===== config.mk =====
export PLATFORM = ihp-sg13g2
export DESIGN_NAME = data_load_requester
export DESIGN_NICKNAME = d
export VERILOG_FILES = /design/src/rtl/mem_pkg.sv /design/src/rtl/load_extend.sv /design/src/rtl/data_load_requester.sv
export SDC_FILE = /design/constraint.sdc
export NUM_CORES = 1
export LEC_CHECK = 0
export BUFFER_PORTS_ARGS = -buffer_cell sg13g2_buf_2
export CAP_MARGIN = 20
export CELL_PAD_IN_SITES_DETAIL_PLACEMENT = 1
export CELL_PAD_IN_SITES_GLOBAL_PLACEMENT = 1
export CORE_ASPECT_RATIO = 1.75
export CORE_UTILIZATION = 40
export DETAILED_ROUTE_END_ITERATION = 12
export PLACE_DENSITY_LB_ADDON = 0.1
export SKIP_CTS_REPAIR_TIMING = 1
export SYNTH_ARGS = -nofsm -noshare
export SYNTH_HDL_FRONTEND = slang
export SYNTH_SLANG_ARGS = --single-unit
export TNS_END_PERCENT = 20

===== constraint.sdc =====
create_clock -name clk -period 2.73 [get_ports clk]
set_input_delay 0.546 -clock clk [delete_from_list [all_inputs] [get_ports clk]]
set_output_delay 0.546 -clock clk [all_outputs]
set_load 0.005 [all_outputs]

===== src/rtl/mem_pkg.sv =====
// mem_pkg: shared types for the data-memory load path.
//   load_size_e  : BYTE/HALF/WORD encodings matching req_size
//   lsm_state_e  : requester FSM states
//   size_bytes() : load size -> number of bytes N (1/2/4)
//   to_size()    : raw req_size -> load_size_e (reserved 2'b11 becomes WORD)
package mem_pkg;

  typedef enum logic [1:0] {
    SZ_BYTE = 2'b00,
    SZ_HALF = 2'b01,
    SZ_WORD = 2'b10
  } load_size_e;

  typedef enum logic [1:0] {
    S_IDLE  = 2'b00,
    S_FETCH = 2'b01,
    S_DONE  = 2'b10
  } lsm_state_e;

  function automatic logic [2:0] size_bytes(input load_size_e sz);
    case (sz)
      SZ_BYTE: size_bytes = 3'd1;
      SZ_HALF: size_bytes = 3'd2;
      default: size_bytes = 3'd4;
    endcase
  endfunction

  function automatic load_size_e to_size(input logic [1:0] raw);
    case (raw)
      2'b00:   to_size = SZ_BYTE;
      2'b01:   to_size = SZ_HALF;
      default: to_size = SZ_WORD;
    endcase
  endfunction

endpackage


===== src/rtl/load_extend.sv =====
// load_extend: combinational size/sign extension of the assembled load bytes.
//   asm_data : little-endian assembled bytes (only the low N bytes are meaningful)
//   size     : load size (BYTE/HALF/WORD)
//   sgn      : 1 = sign-extend from bit 8*N-1, 0 = zero-extend
//   ext_data : 32-bit extended result
module load_extend
  import mem_pkg::*;
(
  input  logic [31:0] asm_data,
  input  load_size_e  size,
  input  logic        sgn,
  output logic [31:0] ext_data
);

  logic fill_b, fill_h;

  assign fill_b = sgn & asm_data[7];
  assign fill_h = sgn & asm_data[15];

  always_comb begin
    ext_data = asm_data;
    case (size)
      SZ_BYTE: ext_data = {{24{fill_b}}, asm_data[7:0]};
      SZ_HALF: ext_data = {{16{fill_h}}, asm_data[15:0]};
      default: ext_data = asm_data;
    endcase
  end

endmodule


===== src/rtl/data_load_requester.sv =====
// data_load_requester: initiator side of the byte-wide data memory.
// Accepts byte/half/word loads, walks sequential byte addresses toward the
// memory, stalls on mem_hit=0, and returns a little-endian, sign/zero
// extended 32-bit result as a one-cycle resp_valid pulse.
//
// Ports:
//   clk, reset                  : clock, async active-high reset
//   req_valid/req_ready         : load request handshake (ready only in IDLE)
//   req_addr/req_size/req_signed: first byte address, 00/01/10(11) size, sign
//   mem_req/mem_addr            : byte address toward memory (registered)
//   mem_hit/mem_data            : returned byte, valid when mem_hit=1
//   resp_valid/resp_data/resp_err: result pulse, data, misalignment error
//
// Build option: LOAD_MISALIGN_CHECK_EN -- when defined, misaligned half/word
// loads skip the memory and respond with resp_err=1, resp_data=0. Otherwise
// resp_err is tied low and misaligned loads run byte by byte.
module data_load_requester
  import mem_pkg::*;
#(
  parameter int ADDR_W = 32
) (
  input  logic              clk,
  input  logic              reset,
  input  logic              req_valid,
  output logic              req_ready,
  input  logic [ADDR_W-1:0] req_addr,
  input  logic [1:0]        req_size,
  input  logic              req_signed,
  output logic              mem_req,
  output logic [ADDR_W-1:0] mem_addr,
  input  logic              mem_hit,
  input  logic [7:0]        mem_data,
  output logic              resp_valid,
  output logic [31:0]       resp_data,
  output logic              resp_err
);

  lsm_state_e       state;
  load_size_e       size_q;
  logic             sgn_q;
  logic [1:0]       cnt;
  logic [3:0][7:0]  asm_q;
  logic [3:0][7:0]  asm_nxt;
  logic [1:0]       last_idx;
  logic [31:0]      ext_data;
  load_size_e       req_sz;

  assign req_ready = (state == S_IDLE);
  assign mem_req   = (state == S_FETCH);
  assign req_sz    = to_size(req_size);
  assign last_idx  = 2'(size_bytes(size_q) - 3'd1);

  // Assembly register with the current byte merged in, so the final byte
  // lands in resp_data on the same edge that moves the FSM to DONE.
  always_comb begin
    asm_nxt      = asm_q;
    asm_nxt[cnt] = mem_data;
  end

  load_extend u_ext (
    .asm_data (asm_nxt),
    .size     (size_q),
    .sgn      (sgn_q),
    .ext_data (ext_data)
  );

`ifdef LOAD_MISALIGN_CHECK_EN
  logic err_q;
  logic misaligned;

  assign misaligned = ((req_sz == SZ_HALF) && req_addr[0]) ||
                      ((req_sz == SZ_WORD) && (req_addr[1:0] != 2'b00));
  assign resp_err   = err_q;
`else
  assign resp_err   = 1'b0;
`endif

  always_ff @(posedge clk or posedge reset) begin
    if (reset) begin
      state      <= S_IDLE;
      size_q     <= SZ_BYTE;
      sgn_q      <= 1'b0;
      cnt        <= 2'd0;
      asm_q      <= '0;
      mem_addr   <= '0;
      resp_valid <= 1'b0;
      resp_data  <= 32'd0;
`ifdef LOAD_MISALIGN_CHECK_EN
      err_q      <= 1'b0;
`endif
    end else begin
      resp_valid <= 1'b0;
      case (state)
        S_IDLE: begin
          if (req_valid) begin
            size_q   <= req_sz;
            sgn_q    <= req_signed;
            mem_addr <= req_addr;
            cnt      <= 2'd0;
            asm_q    <= '0;
`ifdef LOAD_MISALIGN_CHECK_EN
            if (misaligned) begin
              state      <= S_DONE;
              resp_valid <= 1'b1;
              resp_data  <= 32'd0;
              err_q      <= 1'b1;
            end else begin
              state <= S_FETCH;
            end
`else
            state <= S_FETCH;
`endif
          end
        end
        S_FETCH: begin
          if (mem_hit) begin
            asm_q    <= asm_nxt;
            cnt      <= cnt + 2'd1;
            mem_addr <= mem_addr + ADDR_W'(1);
            if (cnt == last_idx) begin
              state      <= S_DONE;
              resp_valid <= 1'b1;
              resp_data  <= ext_data;
`ifdef LOAD_MISALIGN_CHECK_EN
              err_q      <= 1'b0;
`endif
            end
          end
        end
        S_DONE:  state <= S_IDLE;
        default: state <= S_IDLE;
      endcase
    end
  end

endmodule


===== ihp-sg13g2_excerpts/config.mk =====
# Excerpt of ihp-sg13g2/config.mk
# The design's config.mk overrides what is set with ?=.
export DONT_USE_CELLS += \
sg13g2_lgcp_1 \
sg13g2_sighold \
sg13g2_slgcp_1 \
sg13g2_dfrbp_2
export IO_PLACER_V ?= Metal2
export IO_PLACER_H ?= Metal3
export MIN_ROUTING_LAYER    ?= Metal2
export MAX_ROUTING_LAYER    ?= Metal5

===== ihp-sg13g2_excerpts/tech.lef =====
# Excerpt of ihp-sg13g2/lef/sg13g2_tech.lef
LAYER Metal2
  TYPE ROUTING ;
  DIRECTION VERTICAL ;
  PITCH 0.48 ;
  WIDTH 0.20 ;
END Metal2
LAYER Metal3
  TYPE ROUTING ;
  DIRECTION HORIZONTAL ;
  PITCH 0.42 ;
  WIDTH 0.20 ;
END Metal3
LAYER Metal4
  TYPE ROUTING ;
  DIRECTION VERTICAL ;
  PITCH 0.48 ;
  WIDTH 0.20 ;
END Metal4
LAYER Metal5
  TYPE ROUTING ;
  DIRECTION HORIZONTAL ;
  PITCH 0.42 ;
  WIDTH 0.20 ;
END Metal5
# Excerpt of ihp-sg13g2/lef/sg13g2_stdcell.lef
SITE CoreSite
  CLASS CORE ;
  SIZE 0.48 BY 3.78 ;
END CoreSite

===== ihp-sg13g2_excerpts/setRC.tcl =====
# Excerpt of ihp-sg13g2/setRC.tcl
# Resistance in kohm and capacitance in pF, per um of wire. Final timing uses extracted values instead.
set_layer_rc -layer Metal2 -resistance 2.53519E-03 -capacitance 1.69121E-04
set_layer_rc -layer Metal3 -resistance 1.54329E-03 -capacitance 1.82832E-04
set_layer_rc -layer Metal4 -resistance 6.31424E-04 -capacitance 1.66454E-04
set_layer_rc -layer Metal5 -resistance 6.84051E-04 -capacitance 8.57431E-05
set_wire_rc -signal -resistance 2.07259E-03 -capacitance 1.73072E-04
set_wire_rc -clock -resistance 2.48603E-03 -capacitance 1.44812E-04

===== ihp-sg13g2_excerpts/cells.lib =====
/* Excerpt of the cell library that the flow read, with its values unchanged. It holds, for a
   selection of cell families, the type with the most instances after synthesis (run 1). Some cells
   of the worst setup path after synthesis (run 1) are included. Delay tables are given for some
   arcs of that path, cut to the rows and columns near its slews and loads. Of an arc's conditions,
   only those that set its delay on the path are kept. Everything else is left out. */
/* ihp-sg13g2/lib/sg13g2_stdcell_typ_1p20V_25C.lib */
library (sg13g2_stdcell_typ_1p20V_25C) {
  delay_model : table_lookup;
  capacitive_load_unit (1,pf);
  leakage_power_unit : "1pW";
  time_unit : "1ns";
  voltage_unit : "1V";
  nom_temperature : 25;
  nom_voltage : 1.2;
  operating_conditions (sg13g2_stdcell_typ_1p20V_25C) {
    process : 1;
    temperature : 25;
    voltage : 1.2;
  }
  lu_table_template (TIMING_DELAY_7x7ds1) {
    variable_1 : input_net_transition;
    variable_2 : total_output_net_capacitance;
  }
  cell (sg13g2_a221oi_1) {
    area : 14.5152;
    pin (Y) {
      direction : "output";
      function : "!((A1*A2)+(B1*B2)+C1)";
      timing () {
        related_pin : "B1";
        timing_sense : negative_unate;
        timing_type : combinational;
        when : "(A1 * !A2 * B2 * !C1)";
        cell_fall (TIMING_DELAY_7x7ds1) {
          index_1 ("0.0186, 0.0966");
          index_2 ("0.001, 0.0234");
          values ( \
            "0.0456987, 0.140543", \
            "0.0772352, 0.182867" \
          );
        }
      }
    }
    pin (A1) {
      direction : "input";
      capacitance : 0.00296655;
      rise_capacitance : 0.00294125;
      fall_capacitance : 0.00299185;
    }
    pin (A2) {
      direction : "input";
      capacitance : 0.00300247;
      rise_capacitance : 0.00305076;
      fall_capacitance : 0.00295419;
    }
    pin (B1) {
      direction : "input";
      capacitance : 0.00292453;
      rise_capacitance : 0.00291621;
      fall_capacitance : 0.00293285;
    }
    pin (B2) {
      direction : "input";
      capacitance : 0.00302059;
      rise_capacitance : 0.00308525;
      fall_capacitance : 0.00295594;
    }
    pin (C1) {
      direction : "input";
      capacitance : 0.0028559;
      rise_capacitance : 0.00293337;
      fall_capacitance : 0.00277843;
    }
  }
  cell (sg13g2_buf_8) {
    area : 23.5872;
    pin (X) {
      direction : "output";
      function : "A";
      timing () {
        related_pin : "A";
        timing_sense : positive_unate;
        timing_type : combinational;
        cell_rise (TIMING_DELAY_7x7ds1) {
          index_1 ("0.174, 0.3294");
          index_2 ("0.001, 0.1872");
          values ( \
            "0.118276, 0.194256", \
            "0.153844, 0.234287" \
          );
        }
      }
    }
    pin (A) {
      direction : "input";
      capacitance : 0.00856578;
      rise_capacitance : 0.00870885;
      fall_capacitance : 0.00842272;
    }
  }
  cell (sg13g2_dfrbpq_1) {
    area : 48.9888;
    cell_leakage_power : 510.516;
    pin (Q) {
      direction : "output";
      function : "IQ";
    }
    pin (CLK) {
      direction : "input";
      capacitance : 0.00276968;
      rise_capacitance : 0.00296935;
      fall_capacitance : 0.00253673;
    }
    pin (D) {
      direction : "input";
      capacitance : 0.00141962;
      rise_capacitance : 0.00140953;
      fall_capacitance : 0.00142972;
    }
    pin (RESET_B) {
      direction : "input";
      capacitance : 0.00508666;
      rise_capacitance : 0.00509659;
      fall_capacitance : 0.00507838;
    }
    ff (IQ,IQN) {
      clear : "RESET_B'";
      clocked_on : "CLK";
      next_state : "D";
    }
  }
  cell (sg13g2_inv_1) {
    area : 5.4432;
    cell_leakage_power : 63.0032;
    pin (Y) {
      direction : "output";
      function : "!(A)";
    }
    pin (A) {
      direction : "input";
      capacitance : 0.00286745;
      rise_capacitance : 0.0029192;
      fall_capacitance : 0.00281571;
    }
  }
  cell (sg13g2_mux2_1) {
    area : 18.144;
    cell_leakage_power : 246.339;
    pin (X) {
      direction : "output";
      function : "(!S*A0)+(S*A1)";
    }
    pin (A0) {
      direction : "input";
      capacitance : 0.00278055;
      rise_capacitance : 0.00282301;
      fall_capacitance : 0.00273808;
    }
    pin (A1) {
      direction : "input";
      capacitance : 0.00288461;
      rise_capacitance : 0.0029269;
      fall_capacitance : 0.00284232;
    }
    pin (S) {
      direction : "input";
      capacitance : 0.00505031;
      rise_capacitance : 0.00509659;
      fall_capacitance : 0.00500403;
    }
  }
  cell (sg13g2_nor3_2) {
    area : 16.3296;
    pin (Y) {
      direction : "output";
      function : "!(A+B+C)";
      timing () {
        related_pin : "C";
        timing_sense : negative_unate;
        timing_type : combinational;
        cell_rise (TIMING_DELAY_7x7ds1) {
          index_1 ("0.0186, 0.0966, 0.174");
          index_2 ("0.001, 0.0468");
          values ( \
            "0.0462979, 0.253526", \
            "0.0695274, 0.282839", \
            "0.0837911, 0.313448" \
          );
        }
      }
    }
    pin (A) {
      direction : "input";
      capacitance : 0.00575969;
      rise_capacitance : 0.00569391;
      fall_capacitance : 0.00582547;
    }
    pin (B) {
      direction : "input";
      capacitance : 0.0057518;
      rise_capacitance : 0.00575015;
      fall_capacitance : 0.00575344;
    }
    pin (C) {
      direction : "input";
      capacitance : 0.00557185;
      rise_capacitance : 0.00574315;
      fall_capacitance : 0.00540054;
    }
  }
  cell (sg13g2_o21ai_1) {
    area : 9.072;
    cell_leakage_power : 126.64;
    pin (Y) {
      direction : "output";
      function : "!((A1+A2)*B1)";
      timing () {
        related_pin : "B1";
        timing_sense : negative_unate;
        timing_type : combinational;
        when : "(!A1 * A2)";
        cell_rise (TIMING_DELAY_7x7ds1) {
          index_1 ("0.0186, 0.0966");
          index_2 ("0.001, 0.0234");
          values ( \
            "0.0262113, 0.103863", \
            "0.049992, 0.147256" \
          );
        }
      }
    }
    pin (A1) {
      direction : "input";
      capacitance : 0.00337155;
      rise_capacitance : 0.00346418;
      fall_capacitance : 0.00327892;
    }
    pin (A2) {
      direction : "input";
      capacitance : 0.0033406;
      rise_capacitance : 0.00352754;
      fall_capacitance : 0.00315366;
    }
    pin (B1) {
      direction : "input";
      capacitance : 0.00320963;
      rise_capacitance : 0.00329962;
      fall_capacitance : 0.00311964;
    }
  }
}

Cells and area after synthesis (run 1), for the excerpt's cell types
- cells by type (cell type ; count ; total area (µm²)):
    dfrbpq_1 ; 104 ; 5094.8
    o21ai_1 ; 74 ; 671.3
    inv_1 ; 74 ; 402.8
    mux2_1 ; 45 ; 816.5
    a221oi_1 ; 11 ; 159.7
    buf_8 ; 3 ; 70.8
    nor3_2 ; 3 ; 49.0
    types not in the excerpt (27) ; 309 ; 2928.9
    all cells ; 623 ; 10193.7

Cell delays on the worst setup path before layout (run 1)
Ideal clock, no wire load.
- path kind: in2reg
- input arrival: 0.5460 ns
- arc by arc (cell type ; timing arc ; edges ; input transition (ns) ; fanout ; load capacitance (pF) ; cell delay (ns)):
    buf_1 ; A to X ; fall to fall ; 0.0000 ; 7 ; 0.0196 ; 0.0905
    or3_1 ; B to X ; fall to fall ; 0.0686 ; 1 ; 0.0031 ; 0.1533
    o21ai_1 ; B1 to Y ; fall to rise ; 0.0348 ; 1 ; 0.0029 ; 0.0381
    a221oi_1 ; B1 to Y ; rise to fall ; 0.0694 ; 1 ; 0.0054 ; 0.0862
    nor3_2 ; C to Y ; fall to rise ; 0.0812 ; 7 ; 0.0278 ; 0.1889
    buf_8 ; A to X ; rise to rise ; 0.2105 ; 10 ; 0.0318 ; 0.1394
    a22oi_1 ; B1 to Y ; rise to fall ; 0.0378 ; 1 ; 0.0014 ; 0.0475
- arrival: 1.2898 ns
- required time: 2.6018 ns
- setup slack: 1.3120 ns

==> results of run 1 <==
==> state kept, by name, summed over array words and instances, names as in the netlist <==
| register | cells |
|---|---|
| cnt | 2 |
| state | 2 |
| size_q | 2 |
| resp_data | 32 |
| sgn_q | 1 |
| resp_valid | 1 |
| asm_q | 32 |
| mem_addr | 32 |
==> power by group through the flow <==
stage          registers (W)  logic (W)  clock network, W
6_report             0.00341    0.00230           0.00135
3_5_place_dp         0.00343    0.00232                 0
2_1_floorplan        0.00331    0.00155                 0
3_3_place_gp         0.00341    0.00224                 0
4_1_cts              0.00342    0.00233           0.00137
5_1_grt              0.00349    0.00257           0.00144
==> cells in the final DEF, fill, tap and decap left out <==
cell type	synthesis	routed
sg13g2_nor3_2	3	3
sg13g2_and4_2	1	1
sg13g2_a22oi_1	37	37
sg13g2_nor2b_1	1	1
sg13g2_nand3_1	35	35
sg13g2_nor2_2	3	3
sg13g2_buf_2	10	115
sg13g2_or4_1	1	1
sg13g2_nand2b_1	14	14
sg13g2_buf_4	8	1
sg13g2_nor4_1	7	7
sg13g2_buf_16	0	16
sg13g2_nor3_1	15	15
sg13g2_and2_1	8	8
sg13g2_and4_1	6	6
sg13g2_inv_2	1	1
sg13g2_a21oi_1	19	19
sg13g2_and3_1	4	4
sg13g2_o21ai_1	74	74
sg13g2_a221oi_1	11	11
sg13g2_inv_4	1	1
sg13g2_nand4_1	13	13
sg13g2_or2_1	2	2
sg13g2_dfrbpq_1	104	104
sg13g2_nor4_2	2	2
sg13g2_tielo	1	1
sg13g2_buf_1	33	66
sg13g2_inv_1	74	82
sg13g2_a21o_1	12	12
sg13g2_or3_1	2	2
sg13g2_mux2_1	45	45
sg13g2_nor2_1	24	24
sg13g2_buf_8	3	1
sg13g2_nand2_1	43	43
sg13g2_nand3b_1	6	6
==> logic make-up after synthesis <==
family / after synthesis / share of synthesized area, %
flops: 104 / 50.0
simple gates: 190 / 17.5
buf+inv: 130 / 9.20
mux: 45 / 8.01
compound gates: 153 / 15.3
other cells: 1 / 0.0712
==> critical path, delay by kind of cell, from the launching register on <==
kind          cells  cell delay (ns)
buf+inv           4             0.64
flops             1             0.24
mux               1             0.21
simple gates      3             0.64
==> cells in the mapped netlist <==
cell type | number | share of area [%]
sg13g2_nor4_2 | 2 | 0.43
sg13g2_tielo | 1 | 0.071
sg13g2_and4_2 | 1 | 0.16
sg13g2_nor4_1 | 7 | 0.75
sg13g2_nor2_1 | 24 | 1.7
sg13g2_dfrbpq_1 | 104 | 50
sg13g2_buf_4 | 8 | 1.1
sg13g2_a21oi_1 | 19 | 1.7
sg13g2_nand2_1 | 43 | 3.1
sg13g2_mux2_1 | 45 | 8.0
sg13g2_and3_1 | 4 | 0.50
sg13g2_nand3_1 | 35 | 3.1
sg13g2_or2_1 | 2 | 0.18
sg13g2_nand2b_1 | 14 | 1.2
sg13g2_nor3_1 | 15 | 1.3
sg13g2_nand3b_1 | 6 | 0.75
sg13g2_a22oi_1 | 37 | 3.9
sg13g2_or3_1 | 2 | 0.25
sg13g2_inv_1 | 74 | 4.0
sg13g2_buf_1 | 33 | 2.3
sg13g2_nand4_1 | 13 | 1.4
sg13g2_nor2b_1 | 1 | 0.089
sg13g2_inv_2 | 1 | 0.071
sg13g2_a21o_1 | 12 | 1.5
sg13g2_a221oi_1 | 11 | 1.6
sg13g2_nor3_2 | 3 | 0.48
sg13g2_o21ai_1 | 74 | 6.6
sg13g2_nor2_2 | 3 | 0.32
sg13g2_and4_1 | 6 | 0.85
sg13g2_or4_1 | 1 | 0.14
sg13g2_inv_4 | 1 | 0.11
sg13g2_and2_1 | 8 | 0.71
sg13g2_buf_2 | 10 | 0.89
sg13g2_buf_8 | 3 | 0.69
==> worst max path at each step <==
stage	from	to	slack, ns	cells past startpoint
2_1_floorplan	reset	asm_q[0]	0.19	1
3_3_place_gp	mem_hit	resp_data[15]	0.92	8
3_5_place_dp	state[0]	resp_data[14]	0.84	8
4_1_cts	state[0]	resp_data[9]	0.85	8
5_1_grt	state[0]	resp_data[9]	0.69	8
6_report	state[0]	resp_data[9]	0.88	8
==> metrics by stage <==
stage,total power (W),utilization (%),area [µm²],instances,worst slack [ns]
after floorplan,0.00486,-,10200,623,0.188
after detailed placement,0.00575,45.0,11200,751,0.841
after CTS,0.00712,48.1,12000,776,0.848
final,0.00706,48.1,12000,776,0.876
after global routing,0.00750,48.1,12000,776,0.692
after global placement,0.00565,45.0,11200,751,0.918
==> routing by layer <==
layer,track usage [%],up-vias,wire length [µm]
Metal4,0,0,399
Metal2,23.8,2390,14100
Metal5,0,-,0
Metal3,12.7,77,10300
Metal1,-,2546,-
==> area by class of cell <==
| cell class | count | area, µm² |
|---|---|---|
| tie | 1 | 7.26 |
| sequential | 104 | 5090 |
| multi-input combinational | 388 | 4150 |
| timing repair buffer | 182 | 1540 |
| inverter | 76 | 421 |
| fill | 1737 | 12900 |
| clock inverter | 8 | 43.5 |
| clock buffer | 17 | 749 |
==> run summary, run 1 <==
For this run, the number of Yosys warnings is 1. The switching power share of the total came out at 30.1%. The area enclosed by the die boundary is 0.0383 mm².

The number of antenna violations at the first check in global routing is 0. The floorplan step set the die height to 246 µm. After synthesis the netlist holds a flip-flop and latch count of 104. The path class of the tightest hold or removal check is flop to flop. The number of max-fanout violations in the final report was 1.

The total internal power came out at 0.00494 W. Counting along the longest clock path gives a buffer depth of 2. For this design the top-level I/O count stands at 115. Counting instances, the worst hold path has a depth of 2. Routability-driven placement finished with a final weighted congestion of 0.543. The half-perimeter wire length after placement is 19,700 µm. The count of antenna diodes in the layout is 0. The post-route setup TNS is 0 ns. The actual slew at the worst max-slew pin is 0.484 ns. The overall global routing resource usage is 8.87%. The number of levels the H-tree was split into came out at 4.

The max-capacitance violation count came out at 0. The mean instance size in the synthesized netlist is 16.4 µm². The layout net count came out at 817.

The share of layout cells above drive strength 1 is 18.6%. The critical path is of the flop to flop type. The cell area after synthesis is 0.0102 mm². After detailed routing, the average wire length per cell comes to 31.9 µm. For the worst setup path, the data required time is 2.92 ns. The count of input and output buffers came out at 113. The number of max-slew violations in the final report is 0. The origin of the worst min-delay path is resp_data[22]. The shortest clock period the worst path allows after layout came out at 1.85 ns. Global routing finished with a remaining overflow of 0. During tapcell insertion the tool placed 0 well taps.

The path with the worst hold slack has its endpoint at resp_data[22]. The starting utilization of the core area came out at 40.9%. The detail route stage leaves a number of antenna-violating nets equal to 0. On the critical path, the stage with the largest delay is an instance of sg13g2_dfrbpq_1.

The sequential cell fraction of total power is 48.4%. The worst hold margin is 0.297 ns. The startpoint of the worst-slack reg-to-reg timing path is state[0]. The core region is 0.0249 mm². The final period utilization came out at 67.9%. The final reports fail on fanout limit. The growth of design area from synthesis to finish is 17.8%.

Measured along the x axis, the die boundary spans 156 µm. The first global-routing pass estimated 38,800 µm of wire. The type of element capturing the critical path is a flop. The total CTS buffers is 17. The initial detailed-routing violation count came out at 244. For the final database, setup skew stands at 0.0254 ns. The post-synthesis net count came out at 670. The ratio of total power to cell area is 588 mW/mm². The upper clock frequency limit is 539 MHz. The post-synthesis sequential area ratio came out at 50.0%.

The signal on the critical path passes through nand2b_1, buf_1, nor2_2, nand2b_1, inv_4, buf_1, buf_1, mux2_1. The worst-case IR drop observed on VDD is 5.47 mV. The part of the power in the clock network came out at 19.1%. The number of vias per cell is 6.46.

Measured against its own limit, the worst slew margin works out to 80.7%. Summed over all layers, the routed wires come to 24,800 µm. The final setup violation count is 0.

Clock-pin slew was measured on the worst setup and hold paths at 0.03 ns. The number of placement rows came out at 55. The share of power burned in combinational logic came out at 32.6%. The number of clock sinks seen by CTS is 104. The via count of the first global-routing pass is 5,359. The detailed router placed 5,013 vias in this run.

Data on the critical path arrives at its endpoint at 2.04 ns. The pin count of the biggest net entering global routing is 17. The clock tree from TritonCTS is done. The leakage power came out at 802 nW. For this run, design rule violations remaining after detail routing come to 0. The final number of hold-violating endpoints came out at 0. The number of search-and-repair iterations in the first detailed-routing pass came out at 4. The critical path startpoint category is a flop. Setup repair after global routing left no endpoint under its margin.

The switching component of the power came out at 0.00213 W. The maximum single-stage delay on the critical path came out at 0.24 ns. The number of instances in the synthesized netlist came out at 623. In this run, distinct cell masters in the synthesized netlist total 34. Counting stages on the worst path, the most repeated cell is sg13g2_buf_1. The tree is rooted in a sg13g2_buf_8. The clock network latency to the later pin of the worst-skew pair is 0.31 ns. The endpoint identified for the worst register-to-register timing path is resp_data[9]. The setup slack of the most critical reg-to-reg path came out at 0.88 ns. In this run the worst path has a maximum fanout of 8. The run finished, with violations left. The length in cells of the worst reg-to-reg path is 8.
No activity file was read; power rests on OpenSTA's default activity.
==> run 2, diff against run 1 <==
==> constraint.sdc (replaced) <==
create_clock -name clk -period 1.9 [get_ports clk]
set_input_delay 0.38 -clock clk [delete_from_list [all_inputs] [get_ports clk]]
set_output_delay 0.38 -clock clk [all_outputs]
set_load 0.005 [all_outputs]
==> run 2 against run 1 <==
The run still ends with fanout limit unresolved. Critical endpoint is now mem_req. Non-clock buffer count increased by 13. Flip-flop and latch count unchanged. Worst hold slack got worse by 0.041 ns. Clock skew increased by 0.0019 ns. Sequential share of layout area decreased by 0.34 points.
==> run summary, run 2 (same netlist as run 1, synthesis figures left out) <==
The flow ran to the end, but the final reports show violations. The checks that failed: fanout limit. The share of layout cells above drive strength 1 came out at 18.4% (-0.18 points). The overall global routing resource usage came out at 8.97% (+0.10 points).

The wire length reported by the detailed router is 25,500 µm (+2.8%). The clock-pin slew of the registers on the worst-case setup and hold paths came out at 0.03 ns (about the same). The height of the chip came out at 246 µm (unchanged).

The number of antenna violations at the first check in global routing came to 0 (unchanged). The layout net count came out at 830 (+1.6%). The number of search-and-repair iterations in the first detailed-routing pass is 5 (+1). The via count of the first global-routing pass is 5,374 (+0.28%). The area enclosed by the die boundary came out at 0.0383 mm² (unchanged). Setup repair after global routing left no endpoint under its margin.

The largest registers in the layout are asm_q (32), mem_addr (32), resp_data (32). The final weighted congestion in routability-driven placement was 0.541 (-0.44%). The arrival time at the worst endpoint is 1.24 ns (-0.80 ns). The worst setup path is captured at an output pin.

The number of max-slew violations in the final report is 0 (unchanged). The placed cell area is 0.0113 mm² (+0.86%). The ratio of total power to cell area is 842 mW/mm² (+43%).

The pin count of the biggest net entering global routing came out at 17 (unchanged). The half-perimeter wire length after placement is 20,000 µm (+1.7%). The final setup violation count is 0 (unchanged). The post-route setup TNS came out at 0 ns (unchanged). The clock network latency to the later pin of the worst-skew pair was 0.31 ns (about the same).

The upper clock frequency limit came out at 618 MHz. Traced cell by cell, the critical path runs through nand2b_1, inv_2, buf_1, buf_1, buf_2. The total grt overflow came to 0 (unchanged).

The standard cell core area is 0.0249 mm² (unchanged). The number of clock sinks seen by CTS was 104 (unchanged). The maximum vdd drop is 11.6 mV (+110%). The post-layout instance count excluding filler cells was 789 (+1.7%).

The final number of hold-violating endpoints is 0 (unchanged). The clock root buffer master is sg13g2_buf_8. By instance count, the cell type seen most on the critical path is sg13g2_buf_1.

The clock tree from TritonCTS is done. The library cells used most frequently in the layout, excluding fill and tap cells, are sg13g2_buf_2 (115), sg13g2_dfrbpq_1 (104), sg13g2_inv_1 (81). The count of placed standard cells including taps is 764 (+1.7%). The slowest stage of the critical path belongs to the cell sg13g2_dfrbpq_1. The initial detailed-routing violation count is 374 (+53%). The largest fanout on the critical path came out at 8 (unchanged). The routed length on Metal3 is 10,100 µm (-2.4%). The leakage power came out at 798 nW (-0.41%). The total CTS buffers is 17 (unchanged). The filler cell count in the final layout came out at 1,720 (-0.98%). The sum of routed wire segments on Metal2 is 14,700 µm (+4.4%). The I/O pin count is 115 (unchanged). The number of placement rows is 55 (unchanged).

The final period utilization came out at 85.1%. The wire length per cell after detailed routing came out at 32.3 µm (+1.1%). The number of max-fanout violations in the final report is 1 (unchanged). The well-tap cell count came out at 0 (unchanged). The count of input and output buffers is 113 (unchanged). The worst slew margin relative to its limit is 83.3% (+2.6 points). The wire length of the first global-routing pass came out at 38,900 µm (+0.41%).

The DRC violation count after routing came to 0 (unchanged). The shortest clock period the worst path allows after layout came out at 1.62 ns. The number of vias per cell came to 6.45 (about the same).

The overall power consumption is 0.0102 W (+44%). The remaining antenna violation count was 0 (unchanged). The actual slew at the worst max-slew pin is 0.419 ns (-0.0648 ns).

The routed length on Metal4 is 718 µm (+80%). The overall die width came out at 156 µm (unchanged). The data required time of the critical path came out at 1.52 ns (-1.40 ns). The number of levels the H-tree was split into is 4 (unchanged). The maximum single-stage delay on the critical path is 0.24 ns (about the same). By startpoint and endpoint, the worst setup path is classified as flop to output pin.

The growth of design area from synthesis to finish is 18.7%. Leaving out fill and tap cells, the most frequent cell in the layout is sg13g2_buf_2. The worst setup path is launched from a flop. The max-capacitance violation count came to 0 (unchanged). The worst-case clock buffer depth came out at 2 (unchanged).

The total non-filler cell area in the finished layout is 0.0121 mm² (+0.80%). The via total after detailed routing is 5,092 (+1.6%). The clock skew is 0.0274 ns (+0.00194 ns). The worst hold margin was 0.257 ns (-0.0406 ns). The starting utilization of the core area was 40.9% (unchanged). The min-delay analysis places its worst path in the category primary input to flop. The count of antenna diodes in the layout is 0 (unchanged).
[run 2: changes by cell type in the layout (fill, tap and decap cells not counted), sizes merged]
cell  delta
buf     +13
[run 2: critical path, delay by kind of cell (launching register included)]
| kind | cells | cell delay (ns) |
|---|---|---|
| simple gates | 1 | 0.10 |
| buf+inv | 4 | 0.62 |
| flops | 1 | 0.24 |
[run 2: stage by stage]
step / utilization [%] / worst slack (ns)
global route: 48.5 / 0.158
floorplan: - / 0.402
finish: 48.5 / 0.282
detailed placement: 45.3 / 0.352
global placement: 45.3 / 0.431
CTS: 48.5 / 0.218
[run 2: cell type report]
cell class	count	area [µm²]	area share, %
timing repair buffer	195	1630	13.5
clock buffer	17	749	6.19
tie	1	7.26	0.0600
sequential	104	5090	42.1
multi-input combinational	388	4150	34.3
clock inverter	8	43.5	0.360
inverter	76	423	3.49
[run 2: path summary, 6_finish.rpt]
path	start	end	slack, ns	depth (start not counted)
setup / recovery	state[0]	mem_req	0.28	5
hold / removal	req_size[0]	size_q[0]	0.26	3
setup reg to reg	state[1]	mem_addr[10]	0.39	8
hold reg to reg	resp_data[21]	resp_data[21]	0.30	2
max in group asynchronous	reset	mem_addr[25]	1.03	4
min in group asynchronous	reset	cnt[1]	0.33	2
[run 2: power by group]
part           switching [W]  internal [W]
Combinational        0.00188       0.00148
Sequential          0.000545       0.00436
Clock               0.000657       0.00127
[run 2: per-layer routing]
layer	global-route usage (%)	vias to the layer above	share of wire [%]
Metal1	-	2572	-
Metal3	12.3	99	40
Metal5	0	-	0
Metal2	24.8	2421	58
Metal4	0.0576	0	2.8
==> run 3, diff against run 2 <==
--- a/config.mk
+++ b/config.mk
@@ -7,13 +7,14 @@
 export LEC_CHECK = 0
 export BUFFER_PORTS_ARGS = -buffer_cell sg13g2_buf_2
 export CAP_MARGIN = 20
-export CELL_PAD_IN_SITES_DETAIL_PLACEMENT = 1
-export CELL_PAD_IN_SITES_GLOBAL_PLACEMENT = 1
+export CELL_PAD_IN_SITES_DETAIL_PLACEMENT = 2
+export CELL_PAD_IN_SITES_GLOBAL_PLACEMENT = 2
 export CORE_ASPECT_RATIO = 1.75
-export CORE_UTILIZATION = 40
+export CORE_UTILIZATION = 37
 export DETAILED_ROUTE_END_ITERATION = 12
 export PLACE_DENSITY_LB_ADDON = 0.1
 export SKIP_CTS_REPAIR_TIMING = 1
+export SLEW_MARGIN = 20
 export SYNTH_ARGS = -nofsm -noshare
 export SYNTH_HDL_FRONTEND = slang
 export SYNTH_SLANG_ARGS = --single-unit
==> run 3 against run 2 <==
The run still ends with fanout limit unresolved. Worst hold slack improved by 0.0062 ns. First-iteration DRC count decreased by 21%. Routed wire length increased by 4.6%. Register-to-register slack lost 0.02 ns. Combinational power barely moved. Clock power barely moved.
==> run summary, run 3 (same netlist as run 1, synthesis figures left out) <==
The shortest clock period the worst path allows after layout came out at 1.53 ns (-0.0909 ns). The layout net count is 824 (-0.72%). The critical path in this run is classified as flop to flop. The number of max-slew violations in the final report is 0 (unchanged). STA classifies the critical path startpoint as a flop. The worst slew margin relative to its limit came to 81.6% (-1.7 points).

The final weighted congestion in routability-driven placement was 0.535 (-1.0%). The largest fanout on the critical path is 8 (unchanged). The number of vias per cell came out at 6.49 (+0.59%).

The clock-pin slew of the registers on the worst-case setup and hold paths came to 0.03 ns (about the same). The final period utilization came to 80.4% (-4.8 points). The number of antenna violations at the first check in global routing is 0 (unchanged). The number of levels the H-tree was split into is 4 (unchanged). The worst setup path is captured at a flop. The standard cell core area was 0.0269 mm² (+7.8%). The DRC violation count after routing was 0 (unchanged).

The ratio of total power to cell area came out at 849 mW/mm² (+0.88%). The wire length per cell after detailed routing came to 34.0 µm (+5.4%). The area enclosed by the die boundary came to 0.0409 mm² (+6.6%). The number of placement rows is 57 (+3.6%).

The number of max-fanout violations in the final report came to 1 (unchanged). The total grt overflow was 0 (unchanged). The final core utilization was 44.9% (-3.7 points). The worst-case clock buffer depth came to 2 (unchanged). The post-route setup TNS came out at 0 ns (unchanged).

Compared with the post-synthesis result, the final layout area differs by 18.3%. The number of clock sinks seen by CTS came out at 104 (unchanged). The sum of routed wire segments on Metal2 came out at 15,400 µm (+5.0%). The half-perimeter wire length after placement is 21,200 µm (+5.7%). The initial detailed-routing violation count is 296 (-21%).

The wire length reported by the detailed router is 26,600 µm (+4.6%). CTS placed an instance of sg13g2_buf_8 at the clock tree root. The filler cell count in the final layout came out at 1,799 (+4.6%).

TritonCTS built the clock tree. In the layout the commonest cells are sg13g2_buf_2 (120), sg13g2_dfrbpq_1 (104), sg13g2_inv_1 (81). The max-capacitance violation count came out at 0 (unchanged). The routed length on Metal3 is 10,500 µm (+4.6%). The clock network latency to the later pin of the worst-skew pair was 0.30 ns (about the same). The pin count of the biggest net entering global routing came out at 17 (unchanged). The clock skew is 0.00894 ns (-0.0184 ns). The remaining antenna violation count was 0 (unchanged). The via total after detailed routing is 5,083 (-0.18%). The actual slew at the worst max-slew pin came out at 0.461 ns (+0.0418 ns).

The starting utilization of the core area was 37.9% (-3.0 points). The final number of hold-violating endpoints came out at 0 (unchanged). The overall global routing resource usage is 8.87% (-0.10 points).

The leakage power is 964 nW (+21%). The most frequent standard cell in the layout excluding fill and tap cells is sg13g2_buf_2. The upper clock frequency limit is 655 MHz (+6.0%). The maximum vdd drop is 14.9 mV (+29%). The overall die width came out at 160 µm (+3.1%). The count of antenna diodes in the layout came out at 0 (unchanged). The final setup violation count came out at 0 (unchanged). The I/O pin count came out at 115 (unchanged). The share of layout cells above drive strength 1 came out at 19.0% (+0.65 points). The height of the chip is 255 µm (+3.4%). The wire length of the first global-routing pass came to 41,100 µm (+5.5%). Setup repair after global routing left no endpoint under its margin. The data required time of the critical path came out at 2.07 ns (+0.55 ns). The routed length on Metal4 was 682 µm (-5.0%).

The run finished, with violations left. The path class of the tightest hold or removal check is primary input to flop. The count of input and output buffers is 113 (unchanged). The checks that failed: fanout limit. The largest registers in the layout are asm_q (32), mem_addr (32), resp_data (32). The arrival time at the worst endpoint came to 1.70 ns (+0.46 ns). The via count of the first global-routing pass came out at 5,536 (+3.0%). The well-tap cell count is 0 (unchanged). The total CTS buffers came out at 17 (unchanged).

The number of search-and-repair iterations in the first detailed-routing pass came out at 5 (unchanged).
-- run 3: cell count changes in the layout (fill, tap and decap cells not counted) --
cell,change
sg13g2_buf_1,-10
sg13g2_buf_2,+5
sg13g2_buf_4,-1
-- run 3: worst paths after layout --
| check | start | to | slack, ns | depth (start not counted) |
|---|---|---|---|---|
| setup / recovery | size_q[1] | resp_data[30] | 0.37 | 7 |
| hold / removal | req_addr[6] | mem_addr[6] | 0.26 | 3 |
| setup reg to reg | size_q[1] | resp_data[30] | 0.37 | 7 |
| hold reg to reg | resp_data[21] | resp_data[21] | 0.30 | 2 |
| max in group asynchronous | reset | resp_data[7] | 0.98 | 5 |
| min in group asynchronous | reset | mem_addr[30] | 0.36 | 2 |
-- run 3: critical path, stage by stage (launching register included) --
cell and delay, ns:
sg13g2_dfrbpq_1 0.27, sg13g2_nand2b_1 0.12, sg13g2_o21ai_1 0.06, sg13g2_a22oi_1 0.19
sg13g2_nand2b_1 0.21, sg13g2_buf_1 0.22, sg13g2_buf_1 0.22, sg13g2_a22oi_1 0.11
-- run 3: layer usage --
metal   GRT usage [%]  vias up  share of wire [%]
Metal4          0.110        2                2.6
Metal3           12.1       81                 39
Metal1              -     2552                  -
Metal2           24.7     2448                 58
Metal5              0        -             0.0038
-- run 3: metrics by stage --
stage               hold slack, ns  total power (W)  area, µm²  setup slack, ns  instances
finish                       0.263           0.0102      12100            0.373        783
global route                 0.238           0.0109      12100            0.205        783
CTS                          0.240           0.0103      12100            0.366        783
detailed placement           0.290          0.00837      11300            0.292        758
global placement             0.283          0.00816      11300            0.431        758
floorplan                    0.273          0.00697      10200            0.402        623
-- run 3: area by class of cell --
type                       instances  area (µm²)  share of cell area (%)
tie                                1        7.26                  0.0602
clock buffer                      17         749                    6.21
timing repair buffer             189        1590                    13.2
inverter                          76         423                    3.50
sequential                       104        5090                    42.2
clock inverter                     8        43.5                   0.361
multi-input combinational        388        4150                    34.4
-- run 3: report_power, final --
group	switching, W	internal (W)	total (W)
registers	0.000557	0.00436	0.00492
clock network	0.000669	0.00127	0.00194
logic	0.00192	0.00146	0.00338
total	0.00315	0.00709	0.0102
